File: src/rtl/demux_12_queue.sv
// Registered 1:2 demultiplexer with one small FIFO per consumer lane.
// Ports: clk, rst, flush, in_valid/in_ready/in_data/select, outN_valid/ready/data/level.
module demux_12_queue #(
   parameter int WIDTH = 32,
   parameter int DEPTH = 2,
   localparam int PW = $clog2(DEPTH),
   localparam int LW = $clog2(DEPTH + 1)
) (
   input  logic             clk,
   input  logic             rst,
   input  logic             flush,
   input  logic             in_valid,
   output logic             in_ready,
   input  logic [WIDTH-1:0] in_data,
   input  logic             select,
   output logic             out0_valid,
   input  logic             out0_ready,
   output logic [WIDTH-1:0] out0_data,
   output logic [LW-1:0]    out0_level,
   output logic             out1_valid,
   input  logic             out1_ready,
   output logic [WIDTH-1:0] out1_data,
   output logic [LW-1:0]    out1_level
);

   localparam logic [LW-1:0] FULL = LW'(DEPTH);

   logic             accept;
   logic             push [2];
   logic             pop  [2];
   logic             rdy  [2];
   logic             vld  [2];
   logic [WIDTH-1:0] dat  [2];
   logic [LW-1:0]    lvl  [2];

   // Full lanes refuse even when popping this cycle; no pass-through.
   assign in_ready = !flush && (select ? (lvl[1] != FULL)
                                       : (lvl[0] != FULL));
   assign accept   = in_valid && in_ready;

   assign push[0] = accept && !select;
   assign push[1] = accept && select;

   assign rdy[0] = out0_ready;
   assign rdy[1] = out1_ready;

   // Flush overrides any same-cycle pop.
   assign pop[0] = vld[0] && rdy[0] && !flush;
   assign pop[1] = vld[1] && rdy[1] && !flush;

   for (genvar n = 0; n < 2; n++) begin : g_lane
      logic [WIDTH-1:0] mem_q [DEPTH];
      logic [PW-1:0]    wr_q, wr_d;
      logic [PW-1:0]    rd_q, rd_d;
      logic [LW-1:0]    lvl_q, lvl_d;

      always_comb begin
         wr_d  = wr_q;
         rd_d  = rd_q;
         lvl_d = lvl_q;
         if (flush) begin
            wr_d  = '0;
            rd_d  = '0;
            lvl_d = '0;
         end else begin
            // Power-of-two depth: pointers wrap naturally.
            if (push[n]) wr_d = wr_q + 1'b1;
            if (pop[n])  rd_d = rd_q + 1'b1;
            if (push[n] && !pop[n]) lvl_d = lvl_q + 1'b1;
            if (!push[n] && pop[n]) lvl_d = lvl_q - 1'b1;
         end
      end

      always_ff @(posedge clk or posedge rst) begin
         if (rst) begin
            wr_q  <= '0;
            rd_q  <= '0;
            lvl_q <= '0;
         end else begin
            wr_q  <= wr_d;
            rd_q  <= rd_d;
            lvl_q <= lvl_d;
         end
      end

      // Storage needs no reset; level gates visibility.
      always_ff @(posedge clk) begin
         if (push[n]) mem_q[wr_q] <= in_data;
      end

      assign lvl[n] = lvl_q;
      assign vld[n] = (lvl_q != '0);
      assign dat[n] = vld[n] ? mem_q[rd_q] : '0;
   end

   assign out0_valid = vld[0];
   assign out0_data  = dat[0];
   assign out0_level = lvl[0];
   assign out1_valid = vld[1];
   assign out1_data  = dat[1];
   assign out1_level = lvl[1];

endmodule

File: config.mk
export PLATFORM = ihp-sg13g2
export DESIGN_NAME = demux_12_queue
export DESIGN_NICKNAME = d
export VERILOG_FILES = /design/src/rtl/demux_12_queue.sv
export SDC_FILE = /design/constraint.sdc
export NUM_CORES = 1
export LEC_CHECK = 0
export ABC_AREA = 1
export BUFFER_PORTS_ARGS = -buffer_cell sg13g2_buf_2
export CAP_MARGIN = 5
export CORE_ASPECT_RATIO = 1.75
export CORE_UTILIZATION = 51
export CTS_CLUSTER_SIZE = 6
export DETAILED_ROUTE_END_ITERATION = 10
export PLACE_DENSITY = 0.78
export SLEW_MARGIN = 25
export SYNTH_ARGS = -nofsm -noshare
export SYNTH_HDL_FRONTEND = slang
export SYNTH_SLANG_ARGS = --single-unit
File: constraint.sdc
create_clock -name clk -period 1.1 [get_ports clk]
set_clock_uncertainty 0.1 [all_clocks]
set_input_delay 0.055 -clock clk [delete_from_list [all_inputs] [get_ports clk]]
set_output_delay 0.055 -clock clk [all_outputs]
set_load 0.05 [all_outputs]
Word-level counts from Yosys, hierarchy flattened

Memories as Yosys holds them, arrays and structs flattened.
Cells that the tools add are included.

Bits in registers: 8
RAM bits: 128
Input port bits: 39
Output and inout bits: 71
Word-level logic and storage cells: 65
Memories kept: 2

Add/subtract/negate cells: 8
Eq/ne operators: 2
Muxes and demuxes: 21
Reduce and logical (&&, ||, !) cells: 26

Memories:

| memory          | words | width | read ports | clocked after memory_dff | write ports | RTL line | RTL |
|---|---|---|---|---|---|---|---|
| g_lane[0].mem_q | 2     | 32    | 1          | 0                        | 1           | 52       | `logic [WIDTH-1:0] mem_q [DEPTH];` |
| g_lane[1].mem_q | 2     | 32    | 1          | 0                        | 1           | 52       |  |

Operator list:

| operator                                         | number |
|---|---|
| two-way mux 32 bit                               | 2 |
| two-way mux 1 bit                                | 13 |
| logical AND 1 bit                                | 12 |
| two-way mux 2 bit                                | 6 |
| nonzero test 2 bit                               | 6 |
| zero test 1 bit                                  | 6 |
| nonzero test 3 bit                               | 2 |
| adder 1 bit, second input constant               | 4 |
| adder 2 x 1 -> 2 bit, second input constant      | 2 |
| inequality test 2 bit, second input constant     | 2 |
| subtractor 2 x 1 -> 2 bit, second input constant | 2 |

Depth between registers and ports, before layout

Gate-level depths: netlist of the first run.

Depth after elaboration: 9
Mapped depth: 10
Mapped depth without buffers: 9

Worst setup path before layout of the first run

Ideal clock, no wire load.

Path type: register -> output
Start point: register g_lane[0].lvl_q[1], in the netlist out0_level[1]
End point: output port out0_data[17]
Arrival: 1.240 ns
Required time: 0.945 ns
Setup slack: -0.295 ns
Cell stages (with the launch flop): 6
Path buffers: 1
Path through: dfrbpq_1 -> nor2_1 -> inv_2 -> buf_1 -> o21ai_1 -> a21oi_1

Cells in the longest elaborated chain, start to end: 2

RTL lines:

| item                     | RTL line | RTL |
|---|---|---|
| start: declaration       | 55       | `logic [LW-1:0] lvl_q, lvl_d;` |
| start signal: assignment | 82       | `lvl_q <= lvl_d;` |
| nonzero test 2 bit       | 92       | `assign vld[n] = (lvl_q != '0);` |
| via out0_valid           | 16       | `output logic out0_valid,` |
| two-way mux 32 bit       | 93       | `assign dat[n] = vld[n] ? mem_q[rd_q] : '0;` |
| end: declaration         | 18       | `output logic [WIDTH-1:0] out0_data,` |

The timed path passes the listed nets, and every way through them passes these cells.

Final worst setup path of the first run

Start point: register g_lane[1].lvl_q[0], in the netlist out1_level[0]
End point: memory g_lane[1].mem_q[0][29]

Cells in the longest elaborated chain, start to end: 7

RTL lines:

| item                                    | RTL line | RTL |
|---|---|---|
| start: declaration                      | 55       |  |
| start signal: assignment                | 82       |  |
| inequality test 2 bit                   | 37       | `assign in_ready = !flush && (select ? (lvl[1] != FULL)` |
| two-way mux 1 bit                       | 37       |  |
| logical AND 1 bit                       | 37       |  |
| logical AND 1 bit                       | 39       | `assign accept = in_valid && in_ready;` |
| logical AND 1 bit                       | 42       | `assign push[1] = accept && select;` |
| two-way mux 1 bit                       | 88       | `if (push[n]) mem_q[wr_q] <= in_data;` |
| two-way mux 1 bit (implied by the code) | 88       |  |
| end: declaration                        | 52       |  |

Every way passes these cells.

==> metrics.csv, run 1 <==
metric,value,unit
status,"complete, but fails checks",
violations,"max-fanout violations, negative setup slack",
share_comb_of_total_power,40.4,%
cts_tree,built,
ys_types,22,
holdCritStartpoint,in_valid,
cp-start-kind,register,
finalCriticalPeriod,1.590,ns
dp_slack,-0.1109,ns
worstSetupStartpoint,out1_level[0]$_DFFE_PP0P_,
synth-compound-area-share,20.83,%
cts-root-buf,buf_8,
wl_per_cell,31.33,µm
cp.required,1.21,ns
slew_viol_final,0,
start_util,51.73,%
critPathKind,reg2reg,
seq_area_frac_synth,57.84,%
drt_pre_antenna_iters,5,
intPower,19100,µW
synthXorXnorAreaFrac,0,%
slew_headroom,89.92,%
io_buffers,109,
vias,7188,
synth_comb_area_leader,compound AO/OA/AOI/OAI gates,
drc_errors,0,
drive_above_1_share,40.31,%
grt_first_pass_wirelength,48.30,mm
core_area,22270,µm²
crit_fanout,8,
sw_frac_of_total,31.52,%
fmax,628.8,MHz
viasPerCell,6.112,
grt_start_max_net_pins,17,
io_pins,110,
rsz0062_at_grt,yes,
grtUsageTotal,12.38,%
netlist_instances,734,
postRouteAntennaNets,0,
numClockSinks,136,
tap_cells,0,
overflow,0,
die_x,148.6,µm
clk_pin_slew,0.03,ns
hpwl,17.95,mm
clock_latency,0.37,ns
seq_power_share,37.0,%
routed-wl-metal3,11.96,mm
antenna_cells,0,
power.switching,8789,µW
syn_avg_cell_area,15.69,µm²
wl_metal4,3.842,mm
clock_path_buffers,3,
tightest_slew,0.2527,ns
drv_cap,0,
r2r-end,g_lane[1].mem_q[0][29]$_DFFE_PP_,
htree_num_levels,5,
ir_drop,21.00,mV
cp-end-kind,register,
fp.dieH,233.8,µm
nets,1209,
drv_fanout,1,
hold_viol,0,
reg2reg_slack,-0.49,ns
place_congestion,0.5164,
powerDensity,1364,nW/µm²
hp-class,in2reg,
dieArea,34740,µm²
drt-initial-drc-count,610,
totalWireLength,36.84,mm
rr_worst_depth,11,
syn2layout_area_growth,77.57,%
leakagePower,0.4152,µW
final_area,20450,µm²
p_clk_share,22.7,%
hold_depth,6,
wl_metal2,20.96,mm
placed_area,14790,µm²
netlist_area,11520,µm²
antenna_found_initial,0,
rows,52,
r2r_start,out1_level[0]$_DFFE_PP0P_,
ys_warn_count,1,
cp.arrival,1.70,ns
fin_crit_sh,144.6,%
synthMuxAreaShare,0,%
cts_buffers,49,
finalSetupViolCount,201,
hold_end,g_lane[0].wr_q$_DFFE_PP0P_,
synth_simple_gate_area_share,11.28,%
ys_ff_latch,136,
fin_ws,-0.4903,ns
grt_pass1_vias,6626,
metrics by stage:
step	util (%)	cells	TNS, ns	total power, µW	hold WS [ns]
after CTS	87.70	1163	-34.83	26020	0.004064
after global placement	66.42	1040	-3.722	16780	0.1229
after global routing	91.85	1176	-66.29	28800	0.1064
after detailed placement	66.42	1040	-7.066	16980	0.1301
after floorplan	-	861	-9.180	14770	0.04767
final	91.85	1176	-49.72	27890	0.1228
cells in the mapped netlist, drive strengths merged:
cell | number | area [µm²]
a21o | 1 | 12.70
a21oi | 98 | 889.1
buf | 48 | 528.0
dfrbpq | 136 | 6662
inv | 112 | 622.3
nand2 | 119 | 870.9
nand2b | 2 | 18.14
nand3 | 6 | 54.43
nand4 | 2 | 21.77
nor2 | 40 | 293.9
nor2b | 3 | 30.84
nor3 | 1 | 9.072
o21ai | 165 | 1497
tiehi | 1 | 7.258
placed cells by master, fill, tap and decap left out, drive strengths merged:
cell / instances
a21o: 1
nor2b: 3
dfrbpq: 136
tiehi: 128
nand2: 119
buf: 319
nor2: 40
a21oi: 98
inv: 120
nand3: 6
o21ai: 165
nand4: 2
dlygate4sd3: 36
nand2b: 2
nor3: 1
metal layers:
metal | part of all wire (%) | GRT usage [%]
Metal3 | 32 | 14.82
Metal5 | 0.23 | 0
Metal4 | 10 | 0.8021
Metal2 | 57 | 36.25
what timing repair did:
| item | 4_1_cts | 5_1_grt |
|---|---|---|
| gates cloned | 0 | 0 |
| endpoints found under the setup margin | 198 | 204 |
| endpoints found under the hold margin | 142 | 0 |
| hold buffers | 36 | 0 |
| pin swaps | 11 | 7 |
| setup buffers | 32 | 20 |
| gates resized for setup | 301 | 85 |
state kept, by name, summed over array words and instances (netlist names):
name	count
g_lane.mem_q	128
g_lane.rd_q	2
g_lane.wr_q	2
out0_level	2
out1_level	2
kinds of logic after synthesis:
group / Yosys count
AOI/OAI and AO/OA: 264
buffers and inverters: 160
DFF: 136
other: 1
and+or+nand+nor: 173
power by group through the flow:
stage | sequential [µW] | combinational (µW) | clock, µW
3_3_place_gp | 10100 | 6710 | 0
2_1_floorplan | 10000 | 4740 | 0
6_report | 10300 | 11300 | 6320
3_5_place_dp | 10100 | 6850 | 0
5_1_grt | 10400 | 11800 | 6550
4_1_cts | 10100 | 9710 | 6170
cell type report:
type,instances,area [µm²]
fillers,464,1814
clock inverters,8,43.55
inverters,112,636.9
repair buffers,306,6107
tie cells,128,929.0
multi-input cells,437,4558
flip-flops and latches,136,6673
clock buffers,49,1504
critical path, stage by stage, from the launching register on:
cell and delay [ns]:
dfrbpq_2 0.19, buf_2 0.08, inv_2 0.03, nor2b_2 0.08, nor2b_2 0.07, nand4_1 0.21
inv_2 0.10, nand2_2 0.12, buf_16 0.11, buf_4 0.12, buf_16 0.10, o21ai_1 0.13
how the worst max path moves through the flow:
stage,endpoint
6_report,g_lane[1].mem_q[0][29]$_DFFE_PP_
5_1_grt,g_lane[1].mem_q[0][29]$_DFFE_PP_
4_1_cts,out1_data[21]
3_5_place_dp,g_lane[1].mem_q[1][22]$_DFFE_PP_
3_3_place_gp,g_lane[0].mem_q[1][0]$_DFFE_PP_
2_1_floorplan,g_lane[1].mem_q[0][10]$_DFFE_PP_
Power figures use the tool's default switching activity.
==> inputs of run 2 (changes only) <==
==> constraint.sdc (replaced) <==
create_clock -name clk -period 1.1 [get_ports clk]
set_clock_uncertainty 0.1 [all_clocks]
set_input_delay 0.22 -clock clk [delete_from_list [all_inputs] [get_ports clk]]
set_output_delay 0.22 -clock clk [all_outputs]
set_load 0.05 [all_outputs]
==> metrics.csv, run 2 (synthesis results as in run 1) <==
metric,value,unit,change
syn2layout_area_growth,74.01,%,
power.switching,8641,µW,-1.7%
drc_errors,0,,unchanged
hold_viol,0,,unchanged
tap_cells,0,,unchanged
io_pins,110,,unchanged
regMostFlops,g_lane.mem_q,,
io_buffers,109,,unchanged
final_common_cell,o21ai_1,,
postRouteAntennaNets,0,,unchanged
numClockSinks,136,,unchanged
sw_frac_of_total,31.30,%,-0.22 points
leakagePower,0.4324,µW,+4.1%
path_buf_inv,7,,+1
path_delay_family,buffers and inverters,,
path_cells,buf_1 > buf_8 > inv_2 > nand3_1 > nand4_1 > buf_2 > inv_4 > nand2_2 > buf_8 > buf_8 > o21ai_1,,
final_cell_mix,"o21ai_1 (165), buf_8 (160), dfrbpq_1 (130)",,
ir_drop,27.90,mV,+33%
share_comb_of_total_power,39.9,%,-0.5 points
rows,52,,unchanged
fmax,666.1,MHz,+5.9%
rsz0062_at_grt,yes,,
clock_path_buffers,3,,unchanged
place_congestion,0.5180,,+0.31%
cp.arrival,1.59,ns,-0.11 ns
fp.dieH,233.8,µm,unchanged
finalSetupViolCount,205,,+2.0%
overflow,0,,unchanged
slew_viol_final,0,,unchanged
tightest_slew,0.2340,ns,-0.01876 ns
path_depth,11,,unchanged
num-fill-cells,485,,+4.5%
top_layer,Metal5,,
seq_power_share,37.3,%,+0.3 points
drive_above_1_share,35.80,%,-4.5 points
cts_tree,built,,
reg2reg_slack,-0.40,ns,+0.09 ns
totalWireLength,35.93,mm,-2.5%
cp-start-kind,register,,
placed_area,15360,µm²,+3.9%
cp_slowest_cell,o21ai_1,,
critPathKind,reg2reg,,
clk_pin_slew,0.03,ns,about the same
violations,"max-fanout violations, negative setup slack",,
antenna_cells,0,,unchanged
finalCriticalPeriod,1.501,ns,-0.08915 ns
routed-wl-metal3,12.20,mm,+2.0%
r2r_start,out0_level[0]$_DFFE_PP0P_,,
final_area,20040,µm²,-2.0%
nets,1220,,+0.91%
grt_pass1_vias,6607,,-0.29%
multi_input_area,4318,µm²,-5.3%
dieArea,34740,µm²,unchanged
fin_crit_sh,136.5,%,-8.1 points
grt_first_pass_wirelength,47.38,mm,-1.9%
vias,7054,,-1.9%
drt_pre_antenna_iters,5,,unchanged
cts_buffers,49,,unchanged
drt-initial-drc-count,686,,+12%
viasPerCell,5.943,,-2.8%
crit_fanout,5,,-3
hp-class,in2reg,,
path_common_cell,buf_8,,
core_area,22270,µm²,unchanged
rr_worst_depth,11,,unchanged
wl_metal4,3.080,mm,-20%
worst_path_largest_cell_delay,0.20,ns,about the same
finalPower,27610,µW,-1.0%
seq_area,6673,µm²,unchanged
p_clk_share,22.9,%,+0.2 points
cp-end-kind,register,,
wl_metal2,20.63,mm,-1.6%
clock_latency,0.37,ns,about the same
cp.required,1.19,ns,-0.02 ns
worstSetupStartpoint,out0_level[0]$_DFFE_PP0P_,,
drv_cap,0,,unchanged
die_x,148.6,µm,unchanged
htree_num_levels,5,,unchanged
drv_fanout,1,,unchanged
r2r-end,g_lane[1].mem_q[0][10]$_DFFE_PP_,,
grtUsageTotal,12.10,%,-0.27 points
hpwl,18.35,mm,+2.2%
cts-root-buf,buf_8,,
fin_ws,-0.4012,ns,+0.08915 ns
slew_headroom,90.67,%,+0.75 points
setup.worst_path.end,g_lane[1].mem_q[0][10]$_DFFE_PP_,,
antenna_found_initial,0,,unchanged
wl_per_cell,30.27,µm,-3.4%
powerDensity,1378,nW/µm²,+1.0%
intPower,18970,µW,-0.69%
grt_start_max_net_pins,17,,unchanged
start_util,51.73,%,unchanged
status,"complete, but fails checks",,
largest_register_ffs,128,,unchanged
run 2: timing repair:
item,CTS,global route
resized for setup,202,73
endpoints found under the setup margin,184,205
setup buffers,35,12
hold endpoints to repair,91,0
pin swaps,17,12
hold buffers,32,0
run 2: how the worst min path moves through the flow:
stage | from | to | slack [ns] | depth (start not counted)
2_1_floorplan | g_lane[1].mem_q[1][10]$_DFFE_PP_ | g_lane[1].mem_q[1][10]$_DFFE_PP_ | 0.17 | 2
3_3_place_gp | g_lane[1].mem_q[1][29]$_DFFE_PP_ | g_lane[1].mem_q[1][29]$_DFFE_PP_ | 0.18 | 2
3_5_place_dp | g_lane[1].mem_q[1][17]$_DFFE_PP_ | g_lane[1].mem_q[1][17]$_DFFE_PP_ | 0.18 | 2
4_1_cts | out1_ready | g_lane[1].rd_q$_DFFE_PP0P_ | 0.04 | 4
5_1_grt | out1_ready | g_lane[1].rd_q$_DFFE_PP0P_ | 0.04 | 4
6_report | out1_ready | g_lane[1].rd_q$_DFFE_PP0P_ | 0.03 | 4
run 2: per-stage QoR:
| stage | hold slack [ns] | setup slack, ns | TNS (ns) | util (%) | std cells |
|---|---|---|---|---|---|
| 2_1_floorplan | 0.1666 | -0.1025 | -10.23 | - | 861 |
| 3_3_place_gp | 0.1765 | -0.1557 | -15.06 | 68.98 | 1059 |
| 3_5_place_dp | 0.1800 | -0.1700 | -17.35 | 68.98 | 1059 |
| 4_1_cts | 0.03938 | -0.3313 | -36.61 | 86.13 | 1181 |
| 5_1_grt | 0.03745 | -0.4731 | -69.65 | 90.01 | 1187 |
| 6_report | 0.03370 | -0.4012 | -53.99 | 90.01 | 1187 |
run 2: final cells by class:
cell class / count / area share (%)
Clock buffer: 49 / 7.505
Clock inverter: 8 / 0.2173
Inverter: 112 / 3.169
Multi-Input combinational cell: 437 / 21.55
Sequential cell: 136 / 33.30
Tie cell: 128 / 4.635
Timing Repair Buffer: 317 / 29.63
run 2: power by group through the flow:
stage / combinational [µW] / clock (µW) / sequential, µW
after global routing: 11500 / 6560 / 10400
after floorplan: 4960 / 0 / 10000
final: 11000 / 6310 / 10300
after CTS: 9850 / 6170 / 10100
after detailed placement: 7310 / 0 / 10100
after global placement: 7170 / 0 / 10100
run 2: routing by layer:
| metal | up-vias | track usage (%) |
|---|---|---|
| Metal1 | 3257 | - |
| Metal2 | 3320 | 34.89 |
| Metal3 | 473 | 15.12 |
| Metal4 | 4 | 0.5563 |
| Metal5 | - | 0 |
run 2: tightest hold or removal path, stage by stage:
cell and delay [ns]:
buf_2 0.06, nand2_1 0.05, buf_1 0.08, a21oi_1 0.06
==> inputs of run 3 (changes only) <==
--- a/config.mk
+++ b/config.mk
@@ -13,6 +13,7 @@
 export CTS_CLUSTER_SIZE = 6
 export DETAILED_ROUTE_END_ITERATION = 10
 export PLACE_DENSITY = 0.78
+export SETUP_SLACK_MARGIN = 0.05
 export SLEW_MARGIN = 25
 export SYNTH_ARGS = -nofsm -noshare
 export SYNTH_HDL_FRONTEND = slang
==> metrics.csv, run 3 (synthesis results as in run 1) <==
metric,value,unit,change
status,"complete, but fails checks",,
cp.arrival,1.72,ns,+0.13 ns
final_common_cell,o21ai_1,,
slew_headroom,88.31,%,-2.4 points
grt_start_max_net_pins,17,,unchanged
reg2reg_slack,-0.51,ns,-0.11 ns
seq_area,6673,µm²,unchanged
clk_pin_slew,0.03,ns,about the same
drc_errors,0,,unchanged
grtUsageTotal,12.59,%,+0.48 points
io_buffers,109,,unchanged
r2r_start,out1_level[0]$_DFFE_PP0P_,,
critPathKind,reg2reg,,
violations,"max-fanout violations, negative setup slack",,
clock_latency,0.37,ns,about the same
drv_fanout,1,,unchanged
num-fill-cells,379,,-22%
totalWireLength,44.22,mm,+23%
fin_ws,-0.5131,ns,-0.1119 ns
regMostFlops,g_lane.mem_q,,
r2r-end,g_lane[1].mem_q[1][14]$_DFFE_PP_,,
cp.required,1.20,ns,about the same
wl_metal4,6.447,mm,+110%
tightest_slew,0.2930,ns,+0.05906 ns
finalSetupViolCount,206,,+0.49%
powerDensity,1382,nW/µm²,+0.32%
start_util,51.73,%,unchanged
antenna_found_initial,0,,unchanged
dieArea,34740,µm²,unchanged
antenna_cells,0,,unchanged
clock_path_buffers,3,,unchanged
hpwl,17.44,mm,-5.0%
rsz0062_at_grt,yes,,
postRouteAntennaNets,0,,unchanged
postLayoutCoreUtil,93.21,%,+3.2 points
hold_viol,0,,unchanged
cts_tree,built,,
hold_depth,4,,unchanged
drive_above_1_share,40.42,%,+4.6 points
hold-worst-slack,0.06497,ns,+0.03127 ns
fin_crit_sh,146.6,%,+10 points
grt_pass1_vias,6551,,-0.85%
crit_fanout,8,,+3
numClockSinks,136,,unchanged
place_congestion,0.5151,,-0.56%
drt-initial-drc-count,1015,,+48%
routed-wl-metal3,15.08,mm,+24%
overflow,0,,unchanged
wl_per_cell,37.48,µm,+24%
syn2layout_area_growth,80.20,%,
fp.dieH,233.8,µm,unchanged
cp-start-kind,register,,
rows,52,,unchanged
leakagePower,0.4216,µW,-2.5%
cts_buffers,49,,unchanged
htree_num_levels,5,,unchanged
core_area,22270,µm²,unchanged
multi_input_area,4498,µm²,+4.2%
grt_first_pass_wirelength,48.78,mm,+3.0%
cp-end-kind,register,,
drt_pre_antenna_iters,5,,unchanged
vias,7883,,+12%
fmax,619.9,MHz,-6.9%
largest_register_ffs,128,,unchanged
nets,1212,,-0.66%
drv_cap,0,,unchanged
ir_drop,27.08,mV,-3.0%
slew_viol_final,0,,unchanged
finalCriticalPeriod,1.613,ns,+0.1119 ns
cts-root-buf,buf_8,,
rr_worst_depth,12,,+1
viasPerCell,6.681,,+12%
die_x,148.6,µm,unchanged
hold_end,g_lane[0].rd_q$_DFFE_PP0P_,,
io_pins,110,,unchanged
hp-class,in2reg,,
tap_cells,0,,unchanged
final_cell_mix,"o21ai_1 (165), buf_8 (151), dfrbpq_1 (130)",,
holdCritStartpoint,out0_ready,,
wl_metal2,22.58,mm,+9.5%
-- run 3: worst max path at each step --
stage / start / end / slack [ns] / depth (start not counted)
2_1_floorplan: out1_level[0]$_DFFE_PP0P_ / g_lane[1].mem_q[0][10]$_DFFE_PP_ / -0.10 / 9
4_1_cts: out0_level[0]$_DFFE_PP0P_ / out0_data[11] / -0.37 / 8
3_5_place_dp: select / g_lane[1].mem_q[1][19]$_DFFE_PP_ / -0.17 / 11
5_1_grt: out0_level[0]$_DFFE_PP0P_ / out0_data[1] / -0.57 / 8
6_report: out1_level[0]$_DFFE_PP0P_ / g_lane[1].mem_q[1][14]$_DFFE_PP_ / -0.51 / 12
3_3_place_gp: flush / g_lane[1].mem_q[1][11]$_DFFE_PP_ / -0.14 / 10
-- run 3: layer usage --
layer / track usage [%] / part of all wire [%]
Metal3: 15.64 / 34
Metal2: 36.31 / 51
Metal5: 0 / 0.26
Metal4: 0.6598 / 15
-- run 3: final cells by class --
cell class                      count  area share, %
Inverter                          112          3.173
Timing Repair Buffer              309          31.03
Clock inverter                      8         0.2098
Sequential cell                   136          32.15
Clock buffer                       50          7.282
Tie cell                          128          4.476
Multi-Input combinational cell    437          21.67
-- run 3: worst max-delay path, stage by stage (launching register included) --
cell	delay (ns)
dfrbpq_2	0.20
buf_8	0.08
buf_16	0.07
inv_8	0.02
nor2b_2	0.08
nor2b_2	0.08
nand4_1	0.14
buf_2	0.15
inv_4	0.05
nand2_2	0.11
buf_8	0.13
buf_16	0.08
o21ai_1	0.15
-- run 3: stage by stage --
step	power, µW	std cells	cell area (µm²)	setup slack [ns]	TNS [ns]
final	28680	1180	20750	-0.5131	-77.80
after global routing	29440	1180	20750	-0.5670	-90.94
after CTS	26330	1158	19540	-0.3681	-41.99
after detailed placement	17350	1043	15220	-0.1663	-16.25
after global placement	17180	1043	15220	-0.1364	-13.46
after floorplan	15040	861	13490	-0.1025	-10.24
-- run 3: repair_timing --
action	4_1_cts	5_1_grt
setup buffers	25	26
hold endpoints to repair	101	0
pin swaps	16	15
endpoints found under the setup margin	200	206
hold buffers	32	0
gates resized for setup	250	113
-- run 3: where the power goes --
group | internal (µW) | switching [µW] | total [µW]
Sequential | 9450 | 947 | 10400
Clock | 4350 | 2130 | 6470
Combinational | 5410 | 6400 | 11800
Total | 19200 | 9480 | 28700
